Note: the PDK is modified. The flow below ran on ASAP7 with modified .lib files, in which the cells' delays, pin capacitances and power were randomly rescaled. The results are therefore not those of the original ASAP7. The other PDK files (.lef, .gds, wire RC) are unchanged.

$ cat config.mk
export PLATFORM = asap7
export DESIGN_NAME = uart_tx_buffered
export DESIGN_NICKNAME = d
export VERILOG_FILES = /design/src/rtl/uart_pkg.sv /design/src/rtl/uart_tx_fifo.sv /design/src/rtl/uart_tx_buffered.sv
export SDC_FILE = /design/constraint.sdc
export NUM_CORES = 1
export LEC_CHECK = 0
export BUFFER_PORTS_ARGS = -buffer_cell BUFx2_ASAP7_75t_R
export CAP_MARGIN = 25
export CORE_MARGIN = 1
export CORE_UTILIZATION = 62
export CORNER = TC
export DETAILED_ROUTE_END_ITERATION = 16
export PLACE_DENSITY = 0.88
export SLEW_MARGIN = 25
export SYNTH_ARGS = -nofsm -noshare
export SYNTH_HDL_FRONTEND = slang
export SYNTH_SLANG_ARGS = --single-unit
export TC_NLDM_LIB_FILES = /design/modified/asap7sc7p5t_AO_RVT_TT_nldm_211120.lib /design/modified/asap7sc7p5t_INVBUF_RVT_TT_nldm_220122.lib /design/modified/asap7sc7p5t_OA_RVT_TT_nldm_211120.lib /design/modified/asap7sc7p5t_SIMPLE_RVT_TT_nldm_211120.lib /design/modified/asap7sc7p5t_SEQ_RVT_TT_nldm_220123.lib
$ cat constraint.sdc
# times in ps, capacitances in fF
create_clock -name i_Clk -period 700 [get_ports i_Clk]
set_input_delay 70 -clock i_Clk [delete_from_list [all_inputs] [get_ports i_Clk]]
set_output_delay 70 -clock i_Clk [all_outputs]
set_load 0.5 [all_outputs]
$ cat src/rtl/uart_pkg.sv
// Shared UART definitions: FSM state encodings, bit-time helper and frame-size constants.
// Frame length depends on UART_TX_PARITY_EN (adds one even-parity bit after D7).
package uart_pkg;

    typedef enum logic [2:0] {
        ST_IDLE   = 3'd0,
        ST_START  = 3'd1,
        ST_DATA   = 3'd2,
        ST_PARITY = 3'd3,
        ST_STOP   = 3'd4
    } uart_state_t;

    localparam int DATA_BITS  = 8;
    localparam int START_BITS = 1;
    localparam int STOP_BITS  = 1;
`ifdef UART_TX_PARITY_EN
    localparam int PARITY_BITS = 1;
`else
    localparam int PARITY_BITS = 0;
`endif
    localparam int FRAME_BITS = START_BITS + DATA_BITS + PARITY_BITS + STOP_BITS;

    // Truncating divide: the bit period is rounded down to a whole number of clocks.
    function automatic int clks_per_bit(input int clk_hz, input int baud);
        return clk_hz / baud;
    endfunction

endpackage

$ cat src/rtl/uart_tx_fifo.sv
// Single-clock byte FIFO with registered occupancy count; head entry is always visible on
// pop_data so the transmitter can load it on the same edge it pops.
module uart_tx_fifo #(
    parameter int DEPTH = 16
) (
    input  logic                     clk,
    input  logic                     rst_n,
    input  logic                     push,
    input  logic [7:0]               push_data,
    input  logic                     pop,
    output logic [7:0]               pop_data,
    output logic                     full,
    output logic                     empty,
    output logic [$clog2(DEPTH):0]   count
);

    localparam int AW = $clog2(DEPTH);

    logic [7:0]    mem [DEPTH];
    logic [AW-1:0] wr_ptr_reg;
    logic [AW-1:0] rd_ptr_reg;
    logic [AW:0]   count_reg;
    logic          do_push;
    logic          do_pop;

    assign full     = (count_reg == (AW+1)'(DEPTH));
    assign empty    = (count_reg == '0);
    assign count    = count_reg;
    assign do_push  = push && !full;
    assign do_pop   = pop && !empty;
    assign pop_data = mem[rd_ptr_reg];

    // Storage carries no reset; only the pointers and count define what is valid.
    always_ff @(posedge clk) begin
        if (do_push) begin
            mem[wr_ptr_reg] <= push_data;
        end
    end

    always_ff @(posedge clk or negedge rst_n) begin
        if (!rst_n) begin
            wr_ptr_reg <= '0;
            rd_ptr_reg <= '0;
            count_reg  <= '0;
        end else begin
            if (do_push) begin
                wr_ptr_reg <= wr_ptr_reg + 1'b1;
            end
            if (do_pop) begin
                rd_ptr_reg <= rd_ptr_reg + 1'b1;
            end
            case ({do_push, do_pop})
                2'b10:   count_reg <= count_reg + 1'b1;
                2'b01:   count_reg <= count_reg - 1'b1;
                default: count_reg <= count_reg;
            endcase
        end
    end

endmodule

$ cat src/rtl/uart_tx_buffered.sv
// Buffered UART transmitter: FIFO-fed 8N1 serialiser, or 8E1 when UART_TX_PARITY_EN is defined.
// Line outputs are registered from the FSM state, so o_Tx/o_Busy/o_Done trail the state by one clock.
module uart_tx_buffered
    import uart_pkg::*;
#(
    parameter int CLK_HZ     = 50_000_000,
    parameter int BAUD       = 115200,
    parameter int FIFO_DEPTH = 16
) (
    input  logic                          i_Clk,
    input  logic                          i_Rst,
    input  logic                          i_Valid,
    input  logic [7:0]                    i_Data,
    output logic                          o_Ready,
    output logic                          o_Tx,
    output logic                          o_Busy,
    output logic                          o_Done,
    output logic [$clog2(FIFO_DEPTH):0]   o_Level
);

    localparam int CLKS_PER_BIT = clks_per_bit(CLK_HZ, BAUD);
    localparam int TIMER_W      = (CLKS_PER_BIT > 1) ? $clog2(CLKS_PER_BIT) : 1;
    localparam logic [TIMER_W-1:0] TIMER_LAST = TIMER_W'(CLKS_PER_BIT - 1);
    localparam logic [2:0]         LAST_BIT   = 3'(DATA_BITS - 1);

    uart_state_t        state_reg;
    logic [TIMER_W-1:0] timer_reg;
    logic [2:0]         bit_idx_reg;
    logic [7:0]         shift_reg;
    logic               tx_reg;
    logic               busy_reg;
    logic               done_reg;
`ifdef UART_TX_PARITY_EN
    logic               parity_reg;
`endif

    logic               fifo_full;
    logic               fifo_empty;
    logic               fifo_push;
    logic               fifo_pop;
    logic [7:0]         fifo_head;
    logic               timer_last;

    assign fifo_push  = i_Valid && !fifo_full;
    assign fifo_pop   = (state_reg == ST_IDLE) && !fifo_empty;
    assign timer_last = (timer_reg == TIMER_LAST);

    assign o_Ready = !fifo_full;
    assign o_Tx    = tx_reg;
    assign o_Busy  = busy_reg;
    assign o_Done  = done_reg;

    uart_tx_fifo #(
        .DEPTH (FIFO_DEPTH)
    ) u_fifo (
        .clk       (i_Clk),
        .rst_n     (i_Rst),
        .push      (fifo_push),
        .push_data (i_Data),
        .pop       (fifo_pop),
        .pop_data  (fifo_head),
        .full      (fifo_full),
        .empty     (fifo_empty),
        .count     (o_Level)
    );

    always_ff @(posedge i_Clk or negedge i_Rst) begin
        if (!i_Rst) begin
            state_reg   <= ST_IDLE;
            timer_reg   <= '0;
            bit_idx_reg <= '0;
            shift_reg   <= '0;
            tx_reg      <= 1'b1;
            busy_reg    <= 1'b0;
            done_reg    <= 1'b0;
`ifdef UART_TX_PARITY_EN
            parity_reg  <= 1'b0;
`endif
        end else begin
            done_reg <= 1'b0;
            busy_reg <= (state_reg != ST_IDLE);
            case (state_reg)
                ST_IDLE: begin
                    tx_reg <= 1'b1;
                    if (!fifo_empty) begin
                        shift_reg   <= fifo_head;
`ifdef UART_TX_PARITY_EN
                        parity_reg  <= ^fifo_head;
`endif
                        timer_reg   <= '0;
                        bit_idx_reg <= '0;
                        state_reg   <= ST_START;
                    end
                end
                ST_START: begin
                    tx_reg <= 1'b0;
                    if (timer_last) begin
                        timer_reg <= '0;
                        state_reg <= ST_DATA;
                    end else begin
                        timer_reg <= timer_reg + 1'b1;
                    end
                end
                ST_DATA: begin
                    // LSB is always on the line; shift once per completed bit period.
                    tx_reg <= shift_reg[0];
                    if (timer_last) begin
                        timer_reg <= '0;
                        shift_reg <= {1'b0, shift_reg[7:1]};
                        if (bit_idx_reg == LAST_BIT) begin
`ifdef UART_TX_PARITY_EN
                            state_reg <= ST_PARITY;
`else
                            state_reg <= ST_STOP;
`endif
                        end else begin
                            bit_idx_reg <= bit_idx_reg + 1'b1;
                        end
                    end else begin
                        timer_reg <= timer_reg + 1'b1;
                    end
                end
`ifdef UART_TX_PARITY_EN
                ST_PARITY: begin
                    tx_reg <= parity_reg;
                    if (timer_last) begin
                        timer_reg <= '0;
                        state_reg <= ST_STOP;
                    end else begin
                        timer_reg <= timer_reg + 1'b1;
                    end
                end
`endif
                ST_STOP: begin
                    tx_reg <= 1'b1;
                    if (timer_last) begin
                        timer_reg <= '0;
                        done_reg  <= 1'b1;
                        state_reg <= ST_IDLE;
                    end else begin
                        timer_reg <= timer_reg + 1'b1;
                    end
                end
                default: begin
                    tx_reg    <= 1'b1;
                    timer_reg <= '0;
                    state_reg <= ST_IDLE;
                end
            endcase
        end
    end

endmodule

$ cat asap7_excerpts/config.mk
# Some lines of asap7/config.mk
# A value set with ?= is a default, which the design's own settings replace.
export DONT_USE_CELLS          = *x1p*_ASAP7* *xp*_ASAP7*
export DONT_USE_CELLS          += SDF* ICG*
export PLACE_DENSITY ?= 0.60
export MIN_ROUTING_LAYER       ?= M2
export MIN_CLK_ROUTING_LAYER   ?= M4
export MAX_ROUTING_LAYER       ?= M7
$ cat asap7_excerpts/tech.lef
# Some lines of asap7/lef/asap7_tech_1x_201209.lef
LAYER M2
  TYPE ROUTING ;
  DIRECTION HORIZONTAL ;
  WIDTH 0.018 ;
  PITCH 0.045 0.036 ;
END M2
LAYER M3
  TYPE ROUTING ;
  DIRECTION VERTICAL ;
  PITCH 0.036 ;
  WIDTH 0.018 ;
END M3
LAYER M4
  TYPE ROUTING ;
  DIRECTION HORIZONTAL ;
  PITCH 0.048 ;
  WIDTH 0.024 ;
END M4
LAYER M5
  TYPE ROUTING ;
  DIRECTION VERTICAL ;
  PITCH 0.048 ;
  WIDTH 0.024 ;
END M5
LAYER M6
  TYPE ROUTING ;
  DIRECTION HORIZONTAL ;
  PITCH 0.064 ;
  WIDTH 0.032 ;
END M6
LAYER M7
  TYPE ROUTING ;
  DIRECTION VERTICAL ;
  PITCH 0.064 ;
  WIDTH 0.032 ;
  TYPE ROUTING ;
  DIRECTION VERTICAL ;
END M7
# Some lines of asap7/lef/asap7sc7p5t_28_R_1x_220121a.lef
SITE asap7sc7p5t
  CLASS CORE ;
  SIZE 0.054 BY 0.270 ;
END asap7sc7p5t
$ cat asap7_excerpts/setRC.tcl
# Some lines of asap7/setRC.tcl
# kohm/um and fF/um, for estimates until the routed wires are extracted.
set_layer_rc -layer M2 -resistance 4.62311E-02 -capacitance 1.84542E-01
set_layer_rc -layer M3 -resistance 3.63251E-02 -capacitance 1.53955E-01
set_layer_rc -layer M4 -resistance 2.03083E-02 -capacitance 1.89434E-01
set_layer_rc -layer M5 -resistance 1.93005E-02 -capacitance 1.71593E-01
set_layer_rc -layer M6 -resistance 1.18619E-02 -capacitance 1.76146E-01
set_layer_rc -layer M7 -resistance 1.25311E-02 -capacitance 1.47030E-01
set_wire_rc -signal -resistance 3.23151E-02 -capacitance 1.73323E-01
set_wire_rc -clock -resistance 5.13971E-02 -capacitance 1.44549E-01
$ cat asap7_excerpts/modified/cells.lib
/* Modified .lib (not the original ASAP7 values) */
/* Excerpt of the modified library that the flow read. Cells: for some kinds of gate, the type with
   the most instances after synthesis of the first run. Some cells of the worst setup path after
   synthesis of the first run are included. Delay tables are given for some arcs of that path, cut
   to the rows and columns near its slews and loads. Where several tables fit an arc's edges, the
   slowest sets its delay; tables that set no delay on this path are left out. The other tables are
   samples, cut to their first index points. Units and nominal conditions, the same in each file,
   are given once. Other cells, attributes and tables are omitted. */
/* /design/modified/asap7sc7p5t_AO_RVT_TT_nldm_211120.lib (modified) */
library (asap7sc7p5t_AO_RVT_TT_nldm_211120) {
  delay_model : table_lookup;
  capacitive_load_unit (1,ff);
  leakage_power_unit : "1pW";
  time_unit : "1ps";
  voltage_unit : "1V";
  nom_voltage : 0.7;
  lu_table_template (delay_template_7x7_x1) {
    variable_1 : input_net_transition;
    variable_2 : total_output_net_capacitance;
  }
  power_lut_template (power_template_7x7_x1) {
    variable_1 : input_transition_time;
    variable_2 : total_output_net_capacitance;
  }
  cell (AO21x1_ASAP7_75t_R) {
    area : 0.08748;
    leakage_power () {
      value : 260.866;
    }
    pin (Y) {
      direction : output;
      function : "(A1 * A2) + (B)";
      timing () {
        related_pin : "A2";
        timing_sense : positive_unate;
        timing_type : combinational;
        cell_fall (delay_template_7x7_x1) {
          index_1 ("20, 40, 80");
          index_2 ("1.44, 2.88");
          values ( \
            "47.6942, 57.1379", \
            "56.8651, 66.6375", \
            "69.4703, 79.3739" \
          );
        }
      }
      internal_power () {
        related_pin : "B";
        when : "(!A1 * !A2)";
        rise_power (power_template_7x7_x1) {
          index_1 ("5, 10");
          index_2 ("0.72, 1.44, 2.88");
          values ( \
            "0.0545789, 0.056768, 0.0585603", \
            "0.0523325, 0.054398, 0.0562561" \
          );
        }
      }
    }
    pin (A1) {
      direction : input;
      capacitance : 0.628308;
    }
    pin (A2) {
      direction : input;
      capacitance : 0.644123;
    }
    pin (B) {
      direction : input;
      capacitance : 0.644933;
    }
  }
}
/* /design/modified/asap7sc7p5t_INVBUF_RVT_TT_nldm_220122.lib (modified) */
library (asap7sc7p5t_INVBUF_RVT_TT_nldm_211120) {
  lu_table_template (delay_template_7x7_x1) {
    variable_1 : input_net_transition;
    variable_2 : total_output_net_capacitance;
  }
  cell (BUFx2_ASAP7_75t_R) {
    area : 0.0729;
    leakage_power () {
      value : 339.701;
    }
    pin (Y) {
      direction : output;
      function : "A";
    }
    pin (A) {
      direction : input;
      capacitance : 0.699905;
    }
  }
  cell (BUFx6f_ASAP7_75t_R) {
    area : 0.1458;
    pin (Y) {
      direction : output;
      function : "A";
      timing () {
        related_pin : "A";
        timing_sense : positive_unate;
        timing_type : combinational;
        cell_fall (delay_template_7x7_x1) {
          index_1 ("5, 10, 20");
          index_2 ("5.76, 11.52, 23.04");
          values ( \
            "27.8806, 33.6707, 44.006", \
            "30.7017, 36.5035, 46.8547", \
            "36.1575, 41.9599, 52.2864" \
          );
        }
      }
    }
    pin (A) {
      direction : input;
      capacitance : 1.57576;
    }
  }
  cell (INVx1_ASAP7_75t_R) {
    area : 0.04374;
    leakage_power () {
      value : 84.9236;
    }
    pin (Y) {
      direction : output;
      function : "!A";
      timing () {
        related_pin : "A";
        timing_sense : negative_unate;
        timing_type : combinational;
        cell_rise (delay_template_7x7_x1) {
          index_1 ("5, 10");
          index_2 ("0.72, 1.44, 2.88");
          values ( \
            "10.0844, 14.3682, 22.7402", \
            "12.7011, 16.9592, 25.2768" \
          );
        }
      }
    }
    pin (A) {
      direction : input;
      capacitance : 0.619928;
    }
  }
}
/* /design/modified/asap7sc7p5t_OA_RVT_TT_nldm_211120.lib (modified) */
library (asap7sc7p5t_OA_RVT_TT_nldm_211120) {
  lu_table_template (delay_template_7x7_x1) {
    variable_1 : input_net_transition;
    variable_2 : total_output_net_capacitance;
  }
  cell (OA211x2_ASAP7_75t_R) {
    area : 0.11664;
    leakage_power () {
      value : 232.916;
    }
    pin (Y) {
      direction : output;
      function : "(A1 * B * C) + (A2 * B * C)";
    }
    pin (A1) {
      direction : input;
      capacitance : 0.512497;
    }
    pin (A2) {
      direction : input;
      capacitance : 0.542753;
    }
    pin (B) {
      direction : input;
      capacitance : 0.413503;
    }
    pin (C) {
      direction : input;
      capacitance : 0.424677;
    }
  }
  cell (OA21x2_ASAP7_75t_R) {
    area : 0.10206;
    pin (Y) {
      direction : output;
      function : "(A1 * B) + (A2 * B)";
      timing () {
        related_pin : "B";
        timing_sense : positive_unate;
        timing_type : combinational;
        when : "(A1 * !A2)";
        cell_rise (delay_template_7x7_x1) {
          index_1 ("20, 40");
          index_2 ("1.44, 2.88, 5.76");
          values ( \
            "38.1009, 43.6428, 53.2787", \
            "44.2358, 49.8449, 59.5653" \
          );
        }
      }
    }
    pin (A1) {
      direction : input;
      capacitance : 0.582418;
    }
    pin (A2) {
      direction : input;
      capacitance : 0.614136;
    }
    pin (B) {
      direction : input;
      capacitance : 0.601287;
    }
  }
}
/* /design/modified/asap7sc7p5t_SIMPLE_RVT_TT_nldm_211120.lib (modified) */
library (asap7sc7p5t_SIMPLE_RVT_TT_nldm_211120) {
  lu_table_template (delay_template_7x7_x1) {
    variable_1 : input_net_transition;
    variable_2 : total_output_net_capacitance;
  }
  power_lut_template (power_template_7x7_x1) {
    variable_1 : input_transition_time;
    variable_2 : total_output_net_capacitance;
  }
  cell (AND2x2_ASAP7_75t_R) {
    area : 0.08748;
    leakage_power () {
      value : 262.125;
    }
    pin (Y) {
      direction : output;
      function : "(A * B)";
    }
    pin (A) {
      direction : input;
      capacitance : 0.65249;
    }
    pin (B) {
      direction : input;
      capacitance : 0.710535;
    }
  }
  cell (AND4x2_ASAP7_75t_R) {
    area : 0.11664;
    pin (Y) {
      direction : output;
      function : "(A * B * C * D)";
      timing () {
        related_pin : "C";
        timing_sense : positive_unate;
        timing_type : combinational;
        cell_fall (delay_template_7x7_x1) {
          index_1 ("40, 80, 160");
          index_2 ("1.44, 2.88");
          values ( \
            "47.9051, 52.7694", \
            "62.1054, 67.374", \
            "81.3366, 87.1593" \
          );
        }
      }
    }
    pin (A) {
      direction : input;
      capacitance : 0.802038;
    }
    pin (B) {
      direction : input;
      capacitance : 0.744059;
    }
    pin (C) {
      direction : input;
      capacitance : 0.740722;
    }
    pin (D) {
      direction : input;
      capacitance : 0.763852;
    }
  }
  cell (FAx1_ASAP7_75t_R) {
    area : 0.20412;
    leakage_power () {
      value : 301.308;
    }
    pin (CON) {
      direction : output;
      function : "(!A * !B) + (!A * !CI) + (!B * !CI)";
      timing () {
        related_pin : "A";
        timing_sense : negative_unate;
        timing_type : combinational;
        cell_rise (delay_template_7x7_x1) {
          index_1 ("5, 10, 20");
          index_2 ("0.72, 1.44");
          values ( \
            "25.841, 33.4213", \
            "27.9934, 35.6461", \
            "31.845, 39.4881" \
          );
        }
      }
    }
    pin (SN) {
      direction : output;
      function : "(A * B * !CI) + (A * !B * CI) + (!A * B * CI) + (!A * !B * !CI)";
    }
    pin (A) {
      direction : input;
      capacitance : 1.8635;
    }
    pin (B) {
      direction : input;
      capacitance : 2.03664;
    }
    pin (CI) {
      direction : input;
      capacitance : 1.52435;
    }
  }
  cell (NAND2x1_ASAP7_75t_R) {
    area : 0.08748;
    leakage_power () {
      value : 170.61;
    }
    pin (Y) {
      direction : output;
      function : "(!A) + (!B)";
      timing () {
        related_pin : "B";
        timing_sense : negative_unate;
        timing_type : combinational;
        cell_rise (delay_template_7x7_x1) {
          index_1 ("40, 80");
          index_2 ("0.72, 1.44");
          values ( \
            "19.198, 24.3133", \
            "26.0849, 33.1522" \
          );
        }
      }
    }
    pin (A) {
      direction : input;
      capacitance : 1.36645;
    }
    pin (B) {
      direction : input;
      capacitance : 1.36666;
    }
  }
  cell (NOR2x1_ASAP7_75t_R) {
    area : 0.08748;
    leakage_power () {
      value : 108.323;
    }
    pin (Y) {
      direction : output;
      function : "(!A * !B)";
      timing () {
        related_pin : "A";
        timing_sense : negative_unate;
        timing_type : combinational;
        cell_rise (delay_template_7x7_x1) {
          index_1 ("5, 10");
          index_2 ("0.72, 1.44");
          values ( \
            "13.9592, 18.179", \
            "16.2207, 20.4739" \
          );
        }
      }
      internal_power () {
        related_pin : "B";
        rise_power (power_template_7x7_x1) {
          index_1 ("5, 10");
          index_2 ("0.72, 1.44, 2.88");
          values ( \
            "0.221239, 0.225574, 0.22869", \
            "0.214224, 0.220896, 0.222747" \
          );
        }
      }
    }
    pin (A) {
      direction : input;
      capacitance : 1.17159;
    }
    pin (B) {
      direction : input;
      capacitance : 1.1901;
    }
  }
  cell (OR3x1_ASAP7_75t_R) {
    area : 0.08748;
    leakage_power () {
      value : 170.901;
    }
    pin (Y) {
      direction : output;
      function : "(A) + (B) + (C)";
      timing () {
        related_pin : "C";
        timing_sense : positive_unate;
        timing_type : combinational;
        cell_fall (delay_template_7x7_x1) {
          index_1 ("20, 40, 80");
          index_2 ("0.72, 1.44, 2.88");
          values ( \
            "48.6135, 54.2167, 63.4606", \
            "54.3666, 60.0251, 69.333", \
            "62.6044, 68.5032, 78.1343" \
          );
        }
      }
    }
    pin (A) {
      direction : input;
      capacitance : 0.65066;
    }
    pin (B) {
      direction : input;
      capacitance : 0.608368;
    }
    pin (C) {
      direction : input;
      capacitance : 0.608683;
    }
  }
  cell (TIEHIx1_ASAP7_75t_R) {
    area : 0.04374;
    leakage_power () {
      value : 1.29771;
    }
    pin (H) {
      direction : output;
      function : "1";
    }
  }
  cell (XNOR2x2_ASAP7_75t_R) {
    area : 0.16038;
    leakage_power () {
      value : 454.151;
    }
    pin (Y) {
      direction : output;
      function : "(A * B) + (!A * !B)";
      timing () {
        related_pin : "A";
        timing_sense : positive_unate;
        timing_type : combinational;
        when : "B";
        cell_rise (delay_template_7x7_x1) {
          index_1 ("5, 10, 20");
          index_2 ("1.44, 2.88");
          values ( \
            "27.9301, 32.6437", \
            "29.4028, 34.1157", \
            "32.2701, 36.9675" \
          );
        }
      }
    }
    pin (A) {
      direction : input;
      capacitance : 0.924022;
    }
    pin (B) {
      direction : input;
      capacitance : 0.893331;
    }
  }
}
/* /design/modified/asap7sc7p5t_SEQ_RVT_TT_nldm_220123.lib (modified) */
library (asap7sc7p5t_SEQ_RVT_TT_nldm_220123) {
  lu_table_template (delay_template_7x7) {
    variable_1 : input_net_transition;
    variable_2 : total_output_net_capacitance;
  }
  power_lut_template (passive_power_template_7x1) {
    variable_1 : input_transition_time;
  }
  cell (DFFASRHQNx1_ASAP7_75t_R) {
    area : 0.37908;
    pin (QN) {
      direction : output;
      function : "IQN";
      timing () {
        related_pin : "CLK";
        timing_sense : non_unate;
        timing_type : rising_edge;
        cell_fall (delay_template_7x7) {
          index_1 ("5, 10");
          index_2 ("2.88, 5.76");
          values ( \
            "104.857, 125.807", \
            "107.555, 128.504" \
          );
        }
      }
    }
    pin (CLK) {
      direction : input;
      capacitance : 0.611027;
    }
    pin (D) {
      direction : input;
      capacitance : 0.741416;
    }
    pin (RESETN) {
      direction : input;
      capacitance : 0.976523;
    }
    pin (SETN) {
      direction : input;
      capacitance : 1.42487;
    }
    ff (IQN,IQNN) {
      clear : "!SETN";
      clocked_on : "CLK";
      next_state : "!D";
      preset : "!RESETN";
    }
  }
  cell (DFFHQNx1_ASAP7_75t_R) {
    area : 0.2916;
    leakage_power () {
      value : 358.39;
    }
    pin (QN) {
      direction : output;
      function : "IQN";
    }
    pin (CLK) {
      direction : input;
      capacitance : 0.626652;
      internal_power () {
        when : "(!D * !QN)";
        fall_power (passive_power_template_7x1) {
          index_1 ("5, 10, 20");
          values ( \
            "0.367256, 0.365059, 0.361284" \
          );
        }
      }
    }
    pin (D) {
      direction : input;
      capacitance : 0.737645;
    }
    ff (IQN,IQNN) {
      clocked_on : "CLK";
      next_state : "!D";
    }
  }
}
Results with the modified .lib:
# After elaboration in Yosys (flattened, before gate mapping)
# Memory sizes are Yosys's and may differ from the RTL's.
# Cells that the tools add are included.
[totals] mem_bits_ro=0 word_cells=68 inputBits=11 mem_count=1 mem_bits_rw=128 out_inout_bits=9 reg_bits=39 latchBits=0
[mem_list] memory="u_fifo.mem" words=16 word_bits=8 rd=1 rd_ports_with_merged_regs=0 wr=1 line="uart_tx_fifo.sv:19" source="logic [7:0] mem [DEPTH];"
[op_classes] reduce_logical=15 multipliers=0 addsub=6 n_div=0 order_cmp=0 n_eq_ne=14 n_bitwise=0 shift=0 mux=22
[ops] operator="2-to-1 mux 3 bit" n=8
[ops] operator="2-to-1 mux 9 bit" n=2
[ops] operator="one-hot mux 9 bit (2 select lines)" n=1
[ops] operator="2-to-1 mux 8 bit" n=2
[ops] operator="one-hot mux 8 bit (2 select lines)" n=1
[ops] operator="!= test 2 bit, second input constant" n=6
[ops] operator="one-hot mux 3 bit (4 select lines)" n=1
[ops] operator="one-hot mux 5 bit (2 select lines)" n=1
[ops] operator="adder 9 x 1 -> 9 bit, second input constant" n=1
[ops] operator="equality test 9 bit, second input constant" n=1
[ops] operator="adder 4 x 1 -> 4 bit, second input constant" n=2
[ops] operator="equality test 3 bit, second input constant" n=2
[ops] operator="one-hot mux 3 bit (2 select lines)" n=1
[ops] operator="adder 5 x 1 -> 5 bit, second input constant" n=1
[ops] operator="equality test 5 bit, second input constant" n=1
[ops] operator="zero test 5 bit" n=1
[ops] operator="AND reduction 5 bit" n=1
[ops] operator="subtractor 5 x 1 -> 5 bit, second input constant" n=1
[ops] operator="logical AND 1 bit" n=4
[ops] operator="2-to-1 mux 1 bit" n=4
[ops] operator="AND reduction 4 bit" n=1
[ops] operator="nonzero test 2 bit" n=2
[ops] operator="adder 3 x 1 -> 3 bit, second input constant" n=1
[ops] operator="equality test 3 x 1 -> 1 bit, second input constant" n=1
[ops] operator="other kinds (9)" n=10

# Logic depth before layout (Yosys ltp)
# Gate-level depths: netlist of the first run.
[depth] ltp_word=6 depth_mapped=9 ltp_nobuf=9

# Modules after synthesis
# Synthesis of the first run repeated with hierarchy kept, for this count alone.
[unflattened] hier_cells=886 hier_area_um2=119.148
[modules_own_cells] mod="uart_tx_fifo" n_inst=1 cells_per_inst=741 area_each_um2=98.065 seq_area_each_um2=42.253
[modules_own_cells] mod="uart_tx_buffered" n_inst=1 cells_per_inst=145 area_each_um2=21.083 seq_area_each_um2=9.856

# Least setup slack after synthesis of the first run
# Ideal clock, no wire load.
[synth_timing] path_type="reg-to-reg" startpoint="reg u_fifo.count_reg[2], in the netlist u_fifo.count[2]" endpoint="mem u_fifo.mem[6][7]" path_buffers=3 required_time_ps=667.3 setup_ps=32.7 slack_ps=118.2 synth_period_minus_slack_ps=581.8 t_arrival_ps=549.1 path_stages_with_launch=10 cell_sequence="DFFASRHQNx1 -> AND4x2 -> BUFx6f -> AO21x1 -> OR3x1 -> OR3x1 -> BUFx3 -> BUFx2 -> NAND2x1 -> OA21x2"
[synth_between] elab_chain_len=6
[synth_rtl] item="from (decl)" line="uart_tx_fifo.sv:22" source="logic [AW:0] count_reg;"
[synth_rtl] item="from (signal assigned)" line="uart_tx_fifo.sv:53" source="2'b10: count_reg <= count_reg + 1'b1;"
[synth_rtl] item="from (signal assigned)" line="uart_tx_fifo.sv:54" source="2'b01: count_reg <= count_reg - 1'b1;"
[synth_rtl] item="from (signal assigned)" line="uart_tx_fifo.sv:55" source="default: count_reg <= count_reg;"
[synth_rtl] item="equality test 5 bit (*)" line="uart_tx_fifo.sv:26" source="assign full = (count_reg == (AW+1)'(DEPTH));"
[synth_rtl] item="zero test 1 bit (*)" line="uart_tx_fifo.sv:29, uart_tx_buffered.sv:44"
[synth_rtl] item="logical AND 1 bit" line="uart_tx_buffered.sv:44" source="assign fifo_push = i_Valid && !fifo_full;"
[synth_rtl] item="logical AND 1 bit (*)" line="uart_tx_fifo.sv:29" source="assign do_push = push && !full;"
[synth_rtl] item="2-to-1 mux 1 bit (*)" line="uart_tx_fifo.sv:35" source="if (do_push) begin"
[synth_rtl] item="2-to-1 mux 1 bit (implied by the code) (*)" line="uart_tx_fifo.sv:36" source="mem[wr_ptr_reg] <= push_data;"
[synth_rtl] item="to (decl)" line="uart_tx_fifo.sv:19"
# Every way passes the cells marked *; elsewhere a longest branch is shown, timed or not.

# Worst setup path in the final report of the first run
[layout_timing] startpoint="reg u_fifo.count_reg[2], in the netlist u_fifo.count[2]" endpoint="mem u_fifo.mem[14][3]"
# The elaborated chain is that of the path after synthesis.

# Cells and area after synthesis of the first run, for the excerpt's cell types
[synth_cells_by_type] cell="AO21x1" n=134 total_area_um2=11.722
[synth_cells_by_type] cell="DFFHQNx1" n=128 total_area_um2=37.325
[synth_cells_by_type] cell="NOR2x1" n=105 total_area_um2=9.185
[synth_cells_by_type] cell="NAND2x1" n=74 total_area_um2=6.474
[synth_cells_by_type] cell="INVx1" n=71 total_area_um2=3.106
[synth_cells_by_type] cell="OA211x2" n=45 total_area_um2=5.249
[synth_cells_by_type] cell="BUFx2" n=42 total_area_um2=3.062
[synth_cells_by_type] cell="DFFASRHQNx1" n=39 total_area_um2=14.784
[synth_cells_by_type] cell="AND2x2" n=34 total_area_um2=2.974
[synth_cells_by_type] cell="OA21x2" n=33 total_area_um2=3.368
[synth_cells_by_type] cell="OR3x1" n=30 total_area_um2=2.624
[synth_cells_by_type] cell="XNOR2x2" n=11 total_area_um2=1.764
[synth_cells_by_type] cell="BUFx6f" n=5 total_area_um2=0.729
[synth_cells_by_type] cell="AND4x2" n=2 total_area_um2=0.233
[synth_cells_by_type] cell="FAx1" n=1 total_area_um2=0.204
[synth_cells_by_type] cell="TIEHIx1" n=1 total_area_um2=0.044
[synth_cells_by_type] cell="other types (28)" n=118 total_area_um2=14.084
[synth_cells_by_type] cell="all cells" n=873 total_area_um2=116.932

# Worst setup path after synthesis of the first run, arc by arc
# Ideal clock, no wire load.
[synth_path_start] path_type="reg-to-reg" launch_clock_arrival_ps=0.0
[synth_path_arcs] cell="DFFASRHQNx1" arc="CLK to QN" edges="rise to fall" input_slew_ps=0.0 output_load_fF=3.79 cell_delay_ps=108.8
[synth_path_arcs] cell="AND4x2" arc="C to Y" edges="fall to fall" input_slew_ps=68.6 output_load_fF=1.58 cell_delay_ps=58.5
[synth_path_arcs] cell="BUFx6f" arc="A to Y" edges="fall to fall" input_slew_ps=18.3 output_load_fF=7.47 cell_delay_ps=37.0
[synth_path_arcs] cell="AO21x1" arc="A2 to Y" edges="fall to fall" input_slew_ps=20.4 output_load_fF=2.56 cell_delay_ps=55.2
[synth_path_arcs] cell="OR3x1" arc="C to Y" edges="fall to fall" input_slew_ps=40.0 output_load_fF=2.43 cell_delay_ps=66.5
[synth_path_arcs] cell="OR3x1" arc="C to Y" edges="fall to fall" input_slew_ps=36.8 output_load_fF=0.82 cell_delay_ps=54.3
[synth_path_arcs] cell="BUFx3" arc="A to Y" edges="fall to fall" input_slew_ps=21.7 output_load_fF=8.90 cell_delay_ps=49.4
[synth_path_arcs] cell="BUFx2" arc="A to Y" edges="fall to fall" input_slew_ps=37.6 output_load_fF=7.65 cell_delay_ps=63.3
[synth_path_arcs] cell="NAND2x1" arc="B to Y" edges="fall to rise" input_slew_ps=46.6 output_load_fF=0.60 cell_delay_ps=19.4
[synth_path_arcs] cell="OA21x2" arc="B to Y" edges="rise to rise" input_slew_ps=24.3 output_load_fF=0.74 cell_delay_ps=36.7
[synth_capture] t_arrival_ps=549.1 required_time_ps=667.3 slack_ps=118.2

Results with the modified .lib:
==> flow_metrics.py, run 1 <==
metrics = {
    "floorplan": {
        "initial_core_util_pct": 63.4,
        "fp-row-count": 50,
        "die-area_sq_um": 248,
        "ios": 20,
        "die_w_um": 15.7,
        "core-area_sq_um": 184,
        "fp.dieH_um": 15.7,
    },
    "final_layout": {
        "nNetsFinal": 929,
        "final_common_cell": "AO21x1",
        "post_route_cells_drive_above_1_share_pct": 25.4,
        "post-route-cell-area_sq_um": 127,
        "final_cell_mix": "AO21x1, DFFHQNx1, NOR2x1",
        "largest_reg_flops": 128,
        "nFillCells": 835,
        "multi_input_area_sq_um": 55.5,
        "antenna-diode-count": 0,
        "fin_cells": 1030,
        "final_core_util_pct": 68.9,
        "syn_to_final_growth_pct": 8.64,
        "seq_area_sq_um": 52.1,
    },
    "timing": {
        "slew_viol_final": 0,
        "worstMarginPinSlew_ps": 255,
        "skew_ps": 11.1,
        "fmax_ghz": 1.51,
        "hold_ws_ps": 18.4,
        "hold_viol_final": 0,
        "tns_ps": 0,
        "rsz0062_at_grt": "no",
        "relSlewSlack_pct": 20.4,
        "setup_violations": 0,
        "period_minus_slack_ps": 662,
        "fin_crit_sh_pct": 94.6,
    },
    "placed_design": {
        "io_buffers": 19,
        "dpl_cell_area_sq_um": 119,
        "dp_hpwl_mm": 1.39,
        "dpl.cell_count": 986,
        "gp_congestion": 0.544,
    },
    "critical_path": {
        "arrival_ps": 794,
        "slowest_delay_ps": 132,
        "crit_chain": "AND4x2 -> AO21x1 -> OR3x1 -> OR3x1 -> BUFx3 -> BUFx3 -> NAND2x1 -> OA21x2",
        "cp-start-kind": "flip-flop",
        "critPathSlowestCell": "DFFASRHQNx1",
        "required_ps": 832,
        "path_max_fanout": 8,
        "path_class": "reg2reg",
        "cp-end-kind": "flip-flop",
        "r2r_slack_ps": 38,
    },
    "synthesis": {
        "syn_area_sq_um": 117,
        "syn-instance-count": 873,
        "yosysSeqAreaShare_pct": 44.6,
        "synthTopCellsByArea": "DFFHQNx1, DFFASRHQNx1, AO21x1, NOR2x1, NAND2x1",
        "synth_ff_type": "DFFHQNx1",
        "ys_ff_latch": 167,
        "ys.warnings.count": 1,
        "synth_top_area_share_pct": 31.9,
        "postSynthAreaPerCell_sq_um": 0.134,
        "yosysTopAreaCell": "DFFHQNx1",
        "synth_cell_types": 44,
        "synthArstFlopShare_pct": 23.4,
    },
    "min_path": {
        "hold_path.class": "in2reg",
    },
    "grt": {
        "grt_pass1_wl_mm": 3.48,
        "grt_pass1_vias": 7086,
        "grt_overflow": 0,
        "grt_max_degree": 70,
        "grt_usage_pct": 10.9,
    },
    "detailed_routing": {
        "drt_iter0_markers": 163,
        "ant_nets": 0,
        "dr.pass1.iters": 4,
        "wl_m4_um": 220,
        "m2_length_um": 773,
        "routed_wl_mm": 2.14,
        "m3WireLength_mm": 1.11,
        "wl_per_cell_um": 2.08,
        "avgViaCountPerCell": 7.44,
        "via_count": 7662,
        "drc": 0,
    },
    "pwr": {
        "p_per_area_mw_per_mm2": 8040,
        "total_leakage_power_nw": 183,
        "irDropWorstVdd_uv": 2940,
    },
    "clock_tree": {
        "cts_buffers": 17,
        "tritoncts": "done",
        "cts_sinks": 167,
        "htree_levels": 4,
        "cts_root_buf": "BUFx4",
        "cts_resized": 0,
        "clk_latency_ps": 158,
        "cts.path.max_buffers": 2,
        "clk_pin_slew_worst_paths_ps": 32,
    },
    "job": {
        "maxCapViolCount": 0,
    },
    "outcome": {
        "status": "finished clean",
    },
}
power by group:
| group | internal [mW] | total, mW | switching (mW) |
|---|---|---|---|
| clock | 0.107 | 0.259 | 0.151 |
| combinational | 0.159 | 0.338 | 0.179 |
| sequential | 0.310 | 0.425 | 0.115 |
| total | 0.576 | 1.02 | 0.446 |
worst paths after layout:
path                                             startpoint                           to  cells past startpoint
worst max-delay path            u_fifo.count[2]$_DFFE_PN0P_  u_fifo.mem[14][3]$_DFFE_PP_                      8
worst min-delay path                              i_Data[7]   u_fifo.mem[6][7]$_DFFE_PP_                      3
worst max register to register  u_fifo.count[2]$_DFFE_PN0P_  u_fifo.mem[14][3]$_DFFE_PP_                      8
worst min register to register     shift_reg[4]$_DFFE_PN0P_     shift_reg[4]$_DFFE_PN0P_                      1
max in group asynchronous                             i_Rst               o_Tx$_DFF_PN1_                      5
min in group asynchronous                             i_Rst     state_reg[1]$_DFFE_PN0P_                      5
cells in the mapped netlist (3+ instances only):
cell type and instances:
OA21x2 33, OR2x2 5, AND2x2 34, INVx1 71
DFFASRHQNx1 39, XNOR2x2 11, BUFx2 42, AO21x2 8
NAND2x1 74, BUFx6f 5, AO22x1 6, AND3x2 4
BUFx12f 4, AOI211x1 5, BUFx3 11, AND2x4 3
AO221x1 6, OAI21x1 5, OA211x2 45, DFFHQNx1 128
AO21x1 134, OR3x1 30, NOR2x1 105, AOI21x1 4
AND3x1 23, OR4x1 6, AND4x1 9
per-stage QoR:
step / setup slack [ps] / power (mW)
3_5_place_dp: 62.4 / 0.762
2_1_floorplan: 118 / 0.729
4_1_cts: 47.8 / 1.02
6_report: 37.9 / 1.02
3_3_place_gp: 91.0 / 0.753
5_1_grt: 24.5 / 1.06
timing repair:
action,CTS,global route
endpoints found under the setup margin,0,0
endpoints found under the hold margin,67,0
setup buffers,0,0
hold buffers,12,0
routing by layer:
layer	global-route usage [%]	part of all wire (%)
M3	22.8	52
M2	25.0	36
M5	2.29	1.9
M6	0	0
M4	2.68	10
M7	0	0
cell families after synthesis:
| group | Yosys count | share of synthesized area (%) |
|---|---|---|
| AND/OR/NAND/NOR | 302 | 23.6 |
| AO/OA/AOI/OAI | 252 | 21.9 |
| flip-flops | 167 | 44.6 |
| buffers and inverters | 137 | 7.93 |
| XOR/XNOR | 13 | 1.78 |
| adder cells (fa/ha/maj) | 1 | 0.175 |
| other | 1 | 0.0374 |
worst max-delay path: cells and delay by family (launching register included):
family                 cells  cell delay (ps)
AO/OA/AOI/OAI              2              113
buffers and inverters      2              122
flip-flops                 1              132
AND/OR/NAND/NOR            4              265
cell type report:
type,instances,share of cell area [%]
Clock buffer,19,3.34
Clock inverter,13,2.52
Inverter,73,2.58
Multi-Input combinational cell,568,43.7
Sequential cell,167,41.0
Tap cell,100,2.30
Tie cell,39,1.34
Timing Repair Buffer,51,3.20
Note: power is estimated with default switching activity, not from simulation.
==> run 2, diff against run 1 <==
Settings changed: SLEW_MARGIN 25 to default, SYNTH_HIERARCHICAL from default to 1, SYNTH_MINIMUM_KEEP_SIZE from default to 0.
Results with the modified .lib:
==> flow_metrics.py, run 2 <==
metrics = {
    "outcome": {
        "status": "finished, violations left",
        "failed_checks": "setup timing",
    },
    "timing": {
        "hold_viol_final": 0,
        "setup_violations": 2,
        "relSlewSlack_pct": 18.3,
        "tns_ps": -56.2,
        "rsz0062_at_grt": "yes",
        "finalWorstSetupSlack_ps": -42.2,
        "fmax_ghz": 1.35,
        "worstMarginPinSlew_ps": 261,
        "skew_ps": 12.0,
        "slew_viol_final": 0,
        "period_minus_slack_ps": 742,
        "fin_crit_sh_pct": 106,
    },
    "clock_tree": {
        "cts_resized": 0,
        "cts_buffers": 17,
        "cts_sinks": 167,
        "cts_root_buf": "BUFx4",
        "clk_latency_ps": 158,
        "tritoncts": "done",
        "clk_pin_slew_worst_paths_ps": 35,
        "cts.path.max_buffers": 2,
        "htree_levels": 4,
    },
    "final_layout": {
        "fin_cells": 1067,
        "post-route-cell-area_sq_um": 133,
        "final_common_cell": "NAND2x1",
        "syn_to_final_growth_pct": 11.6,
        "largest_reg_flops": 128,
        "antenna-diode-count": 0,
        "nNetsFinal": 965,
        "multi_input_area_sq_um": 58.3,
        "seq_area_sq_um": 52.1,
        "post_route_cells_drive_above_1_share_pct": 26.1,
        "final_cell_mix": "NAND2x1, DFFHQNx1, AO21x1",
        "nFillCells": 844,
    },
    "critical_path": {
        "arrival_ps": 879,
        "required_ps": 836,
        "cp-start-kind": "flip-flop",
        "path_class": "reg2reg",
        "cp-end-kind": "flip-flop",
        "path_max_fanout": 4,
    },
    "pwr": {
        "irDropWorstVdd_uv": 2670,
        "p_per_area_mw_per_mm2": 7900,
        "p_clk_share_pct": 24.6,
        "total_leakage_power_nw": 208,
        "switching_share_pct": 44.9,
        "switching_power_mw": 0.472,
        "share_comb_of_total_power_pct": 32.8,
        "seqPwrFrac_pct": 42.5,
        "cell_internal_pwr_mw": 0.578,
    },
    "detailed_routing": {
        "m3WireLength_mm": 1.08,
        "avgViaCountPerCell": 7.31,
        "drc": 0,
        "dr.pass1.iters": 4,
        "drt_iter0_markers": 278,
        "wl_m4_um": 211,
        "via_count": 7801,
        "routed_wl_mm": 2.15,
        "wl_per_cell_um": 2.01,
        "ant_nets": 0,
        "m2_length_um": 829,
    },
    "synthesis": {
        "yosysMostFrequentCell": "NAND2x1",
        "postSynthAreaPerCell_sq_um": 0.134,
        "synth_top_area_share_pct": 31.3,
        "yosysTopAreaCell": "DFFHQNx1",
        "synth_commonest_cells": "NAND2x1, DFFHQNx1, AO21x1",
        "syn_area_sq_um": 119,
        "synthArstFlopShare_pct": 23.4,
        "synth_cell_types": 44,
        "syn-instance-count": 886,
        "yosysSeqAreaShare_pct": 43.7,
        "ys.warnings.count": 33,
        "synth_ff_type": "DFFHQNx1",
        "ys_ff_latch": 167,
        "synthTopCellsByArea": "DFFHQNx1, NAND2x1, DFFASRHQNx1, AO21x1, NOR2x1",
    },
    "floorplan": {
        "initial_core_util_pct": 62.6,
        "fp-row-count": 51,
        "core-area_sq_um": 190,
        "ios": 20,
        "die_w_um": 15.9,
        "die-area_sq_um": 252,
        "fp.dieH_um": 15.9,
    },
    "grt": {
        "grt_usage_pct": 10.8,
        "grt_pass1_wl_mm": 3.48,
        "grt_overflow": 0,
        "grt_pass1_vias": 7095,
        "grt_max_degree": 67,
    },
    "placed_design": {
        "io_buffers": 19,
        "dp_hpwl_mm": 1.39,
        "dpl.cell_count": 1018,
        "gp_congestion": 0.571,
        "dpl_cell_area_sq_um": 124,
    },
    "min_path": {
        "hold_path.class": "in2reg",
    },
    "job": {
        "maxCapViolCount": 0,
    },
}
==> run 2: repair_timing <==
item,CTS,global route
pin swaps,4,2
hold buffers,12,0
setup buffers,4,1
endpoints found under the setup margin,41,3
endpoints found under the hold margin,64,0
==> run 2: final timing paths <==
path                                             start                           to  slack [ps]  cells after the start
setup / recovery           u_fifo/count[3]$_DFFE_PN0P_  u_fifo/count[3]$_DFFE_PN0P_         -42                     15
hold / removal                               i_Data[2]   u_fifo/mem[6][2]$_DFFE_PP_          19                      4
setup reg to reg           u_fifo/count[3]$_DFFE_PN0P_  u_fifo/count[3]$_DFFE_PN0P_         -42                     15
hold reg to reg            u_fifo/mem[14][4]$_DFFE_PP_  u_fifo/mem[14][4]$_DFFE_PP_          89                      1
max in group asynchronous                        i_Rst               o_Tx$_DFF_PN1_         573                      5
min in group asynchronous                        i_Rst     timer_reg[5]$_DFFE_PN0P_          21                      5
==> run 2: final cells by class <==
type,instances,area share (%)
clock inverters,13,2.52
well taps,102,2.24
clock buffers,19,3.19
repair buffers,79,5.73
inverters,54,2.04
flip-flops and latches,167,39.2
tie cells,39,1.28
multi-input cells,594,43.8
==> run 2: kinds of logic (layout without fill, tap and decap cells) <==
family	after synthesis	after routing	synth area share [%]
other cells	2	39	0.0734
xor+xnor	12	12	1.63
fa+ha+maj	2	2	0.343
compound gates	225	225	19.9
buf+inv	123	165	7.32
simple gates	355	355	27.0
flops	167	167	43.7
==> run 2: stage by stage <==
stage / utilization [%] / total power [mW] / setup slack, ps / hold WS (ps)
after floorplan: - / 0.739 / -129 / 28.4
final: 69.9 / 1.05 / -42.2 / 18.8
after detailed placement: 65.2 / 0.787 / -32.8 / 84.8
after global placement: 65.2 / 0.780 / -18.3 / 84.3
after CTS: 69.8 / 1.05 / -38.0 / 14.7
after global routing: 69.9 / 1.09 / -66.3 / 14.5
==> run 2: critical path: stages, from the launching register on <==
cell and delay [ps]:
DFFASRHQNx1 106, AND4x2 77, AND2x4 41, OR2x2 41, INVx4 17, INVx4 14, AO21x2 34, AO21x1 47
INVx2 28, FAx1 47, INVx1 39, FAx1 65, OR4x1 47, INVx1 14, OR4x1 60, XNOR2x2 40
==> run 2: power groups by stage <==
stage / combinational, mW / sequential (mW) / clock, mW
after global placement: 0.328 / 0.452 / 0
after detailed placement: 0.334 / 0.453 / 0
after CTS: 0.341 / 0.446 / 0.259
after floorplan: 0.303 / 0.435 / 0
final: 0.345 / 0.447 / 0.259
after global routing: 0.363 / 0.454 / 0.268
==> run 2: per-layer routing <==
| layer | vias to the layer above | global-route usage [%] | share of wire, % |
|---|---|---|---|
| M2 | 4245 | 26.4 | 39 |
| M4 | 42 | 2.78 | 9.8 |
| M7 | - | 0 | 0 |
| M5 | 0 | 2.20 | 1.5 |
| M6 | 0 | 0 | 0 |
| M3 | 465 | 21.6 | 50 |
| M1 | 3049 | - | - |
==> run 3, diff against run 2 <==
Settings changed: CTS_BUF_LIST from default to BUFx8_ASAP7_75t_R, PLACE_DENSITY 0.88 to 0.89.
Results with the modified .lib:
==> flow_metrics.py, run 3 (synthesis results as in run 2) <==
metrics = {
    "detailed_routing": {
        "wl_m4_um": 201,
        "via_count": 7749,
        "dr.pass1.iters": 4,
        "m3WireLength_mm": 1.04,
        "routed_wl_mm": 2.08,
        "m2_length_um": 808,
        "ant_nets": 0,
        "wl_per_cell_um": 1.97,
        "avgViaCountPerCell": 7.32,
        "drt_iter0_markers": 201,
        "drc": 0,
    },
    "floorplan": {
        "die-area_sq_um": 252,
        "die_w_um": 15.9,
        "initial_core_util_pct": 62.6,
        "ios": 20,
        "fp.dieH_um": 15.9,
        "core-area_sq_um": 190,
        "fp-row-count": 51,
    },
    "pwr": {
        "irDropWorstVdd_uv": 2560,
        "total_leakage_power_nw": 202,
        "power_mw": 0.997,
        "p_per_area_mw_per_mm2": 7630,
    },
    "critical_path": {
        "r2r-end": "u_fifo/count[3]$_DFFE_PN0P_",
        "r2r_slack_ps": -59,
        "path_max_fanout": 4,
        "cp-end-kind": "flip-flop",
        "required_ps": 795,
        "critPathTopFamily": "simple AND/OR/NAND/NOR gates",
        "slowest_delay_ps": 106,
        "path_buf_inv": 5,
        "cp-start-kind": "flip-flop",
        "r2r_cells": 15,
        "path_class": "reg2reg",
        "crit_chain": "AND4x2 -> AND2x4 -> OR2x2 -> INVx4 -> INVx4 -> AO21x2 -> AO21x1 -> INVx2 -> FAx1 -> INVx1 -> FAx1 -> INVx1 -> AND4x1 -> OR4x1 -> XNOR2x2",
        "r2r_start": "u_fifo/count[2]$_DFFE_PN0P_",
        "critPathSlowestCell": "DFFASRHQNx1",
        "arrival_ps": 855,
    },
    "placed_design": {
        "gp_congestion": 0.563,
        "io_buffers": 19,
        "dp_hpwl_mm": 1.37,
        "dpl_cell_area_sq_um": 124,
    },
    "final_layout": {
        "seq_area_sq_um": 52.1,
        "nFillCells": 863,
        "largest_reg_flops": 128,
        "multi_input_area_sq_um": 58.4,
        "syn_to_final_growth_pct": 9.65,
        "post-route-cell-area_sq_um": 131,
        "final_cell_mix": "NAND2x1, DFFHQNx1, AO21x1",
        "nNetsFinal": 956,
        "antenna-diode-count": 0,
        "final_common_cell": "NAND2x1",
        "post_route_cells_drive_above_1_share_pct": 25.4,
    },
    "timing": {
        "setup_violations": 1,
        "fmax_ghz": 1.32,
        "rsz0062_at_grt": "yes",
        "worstMarginPinSlew_ps": 293,
        "skew_ps": 9.91,
        "relSlewSlack_pct": 8.47,
        "hold_viol_final": 0,
        "fin_crit_sh_pct": 108,
        "slew_viol_final": 0,
        "finalWorstSetupSlack_ps": -59.2,
        "period_minus_slack_ps": 759,
    },
    "grt": {
        "grt_usage_pct": 10.3,
        "grt_max_degree": 67,
        "grt_overflow": 0,
        "grt_pass1_vias": 6873,
        "grt_pass1_wl_mm": 3.32,
    },
    "job": {
        "maxCapViolCount": 0,
    },
    "clock_tree": {
        "cts.path.max_buffers": 2,
        "htree_levels": 4,
        "cts_buffers": 17,
        "cts_root_buf": "BUFx8",
        "cts_sinks": 167,
        "clk_latency_ps": 115,
        "tritoncts": "done",
        "clk_pin_slew_worst_paths_ps": 33,
    },
    "outcome": {
        "status": "finished, violations left",
        "failed_checks": "setup timing",
    },
    "min_path": {
        "hold_path.class": "in2async",
    },
}
-- run 3: cell types whose count changed in the layout (fill, tap and decap cells not counted), moves of 2 or more --
cell / delta
BUFx10: -16
BUFx2: -11
BUFx24: -2
BUFx6f: +2
BUFx8: +17
INVx2: +2
INVx5: +3
INVx6: -2
-- run 3: report_power, final --
part           leakage [nW]  switching (mW)  internal [mW]
Sequential             56.2           0.136          0.311
Clock                  13.2           0.138         0.0707
Combinational           133           0.183          0.158
Total                   202           0.457          0.540
-- run 3: stage by stage --
step                      hold WS, ps  utilization, %  setup WS [ps]  instances  TNS, ps
after floorplan                  28.4               -           -129        923     -199
after global placement           89.0            65.2          -19.7       1017    -19.7
after detailed placement         89.8            65.2          -43.7       1017    -43.7
after CTS                        2.15            68.2          -49.9       1049    -49.9
after global routing             26.6            68.6          -76.4       1058    -78.7
final                            27.0            68.6          -59.2       1058    -59.2
-- run 3: area by class of cell --
class | count | area share, %
multi-input cells | 595 | 44.7
flip-flops and latches | 167 | 39.9
repair buffers | 69 | 5.38
clock buffers | 17 | 2.28
well taps | 102 | 2.28
clock inverters | 15 | 2.08
inverters | 54 | 2.08
tie cells | 39 | 1.31
-- run 3: timing repair --
action                                  CTS  global route
setup buffers                             0             7
pin swaps                                 0             1
gates resized for setup                   0             1
hold endpoints to repair                  0             1
endpoints found under the setup margin    1            11
hold buffers                              0             1
gates cloned                              0             1
-- run 3: per-layer routing --
metal	global-route usage, %	vias up	part of all wire, %
M7	0	-	0
M6	0	0	0
M5	1.97	0	1.2
M4	3.08	30	9.7
M3	20.4	429	50
M2	25.0	4255	39
M1	-	3035	-
-- run 3: worst max path at each step --
stage / to / start / cells after the start
6_report: u_fifo/count[3]$_DFFE_PN0P_ / u_fifo/count[2]$_DFFE_PN0P_ / 15
5_1_grt: u_fifo/count[3]$_DFFE_PN0P_ / u_fifo/count[2]$_DFFE_PN0P_ / 15
4_1_cts: u_fifo/count[3]$_DFFE_PN0P_ / u_fifo/count[2]$_DFFE_PN0P_ / 15
3_5_place_dp: u_fifo/count[3]$_DFFE_PN0P_ / u_fifo/count[2]$_DFFE_PN0P_ / 15
3_3_place_gp: u_fifo/count[3]$_DFFE_PN0P_ / u_fifo/count[1]$_DFFE_PN0P_ / 15
2_1_floorplan: u_fifo/count[3]$_DFFE_PN0P_ / u_fifo/count[2]$_DFFE_PN0P_ / 16
-- run 3: tightest hold or removal path, stage by stage --
cell,delay (ps)
BUFx2,21
BUFx2,27
BUFx3,100
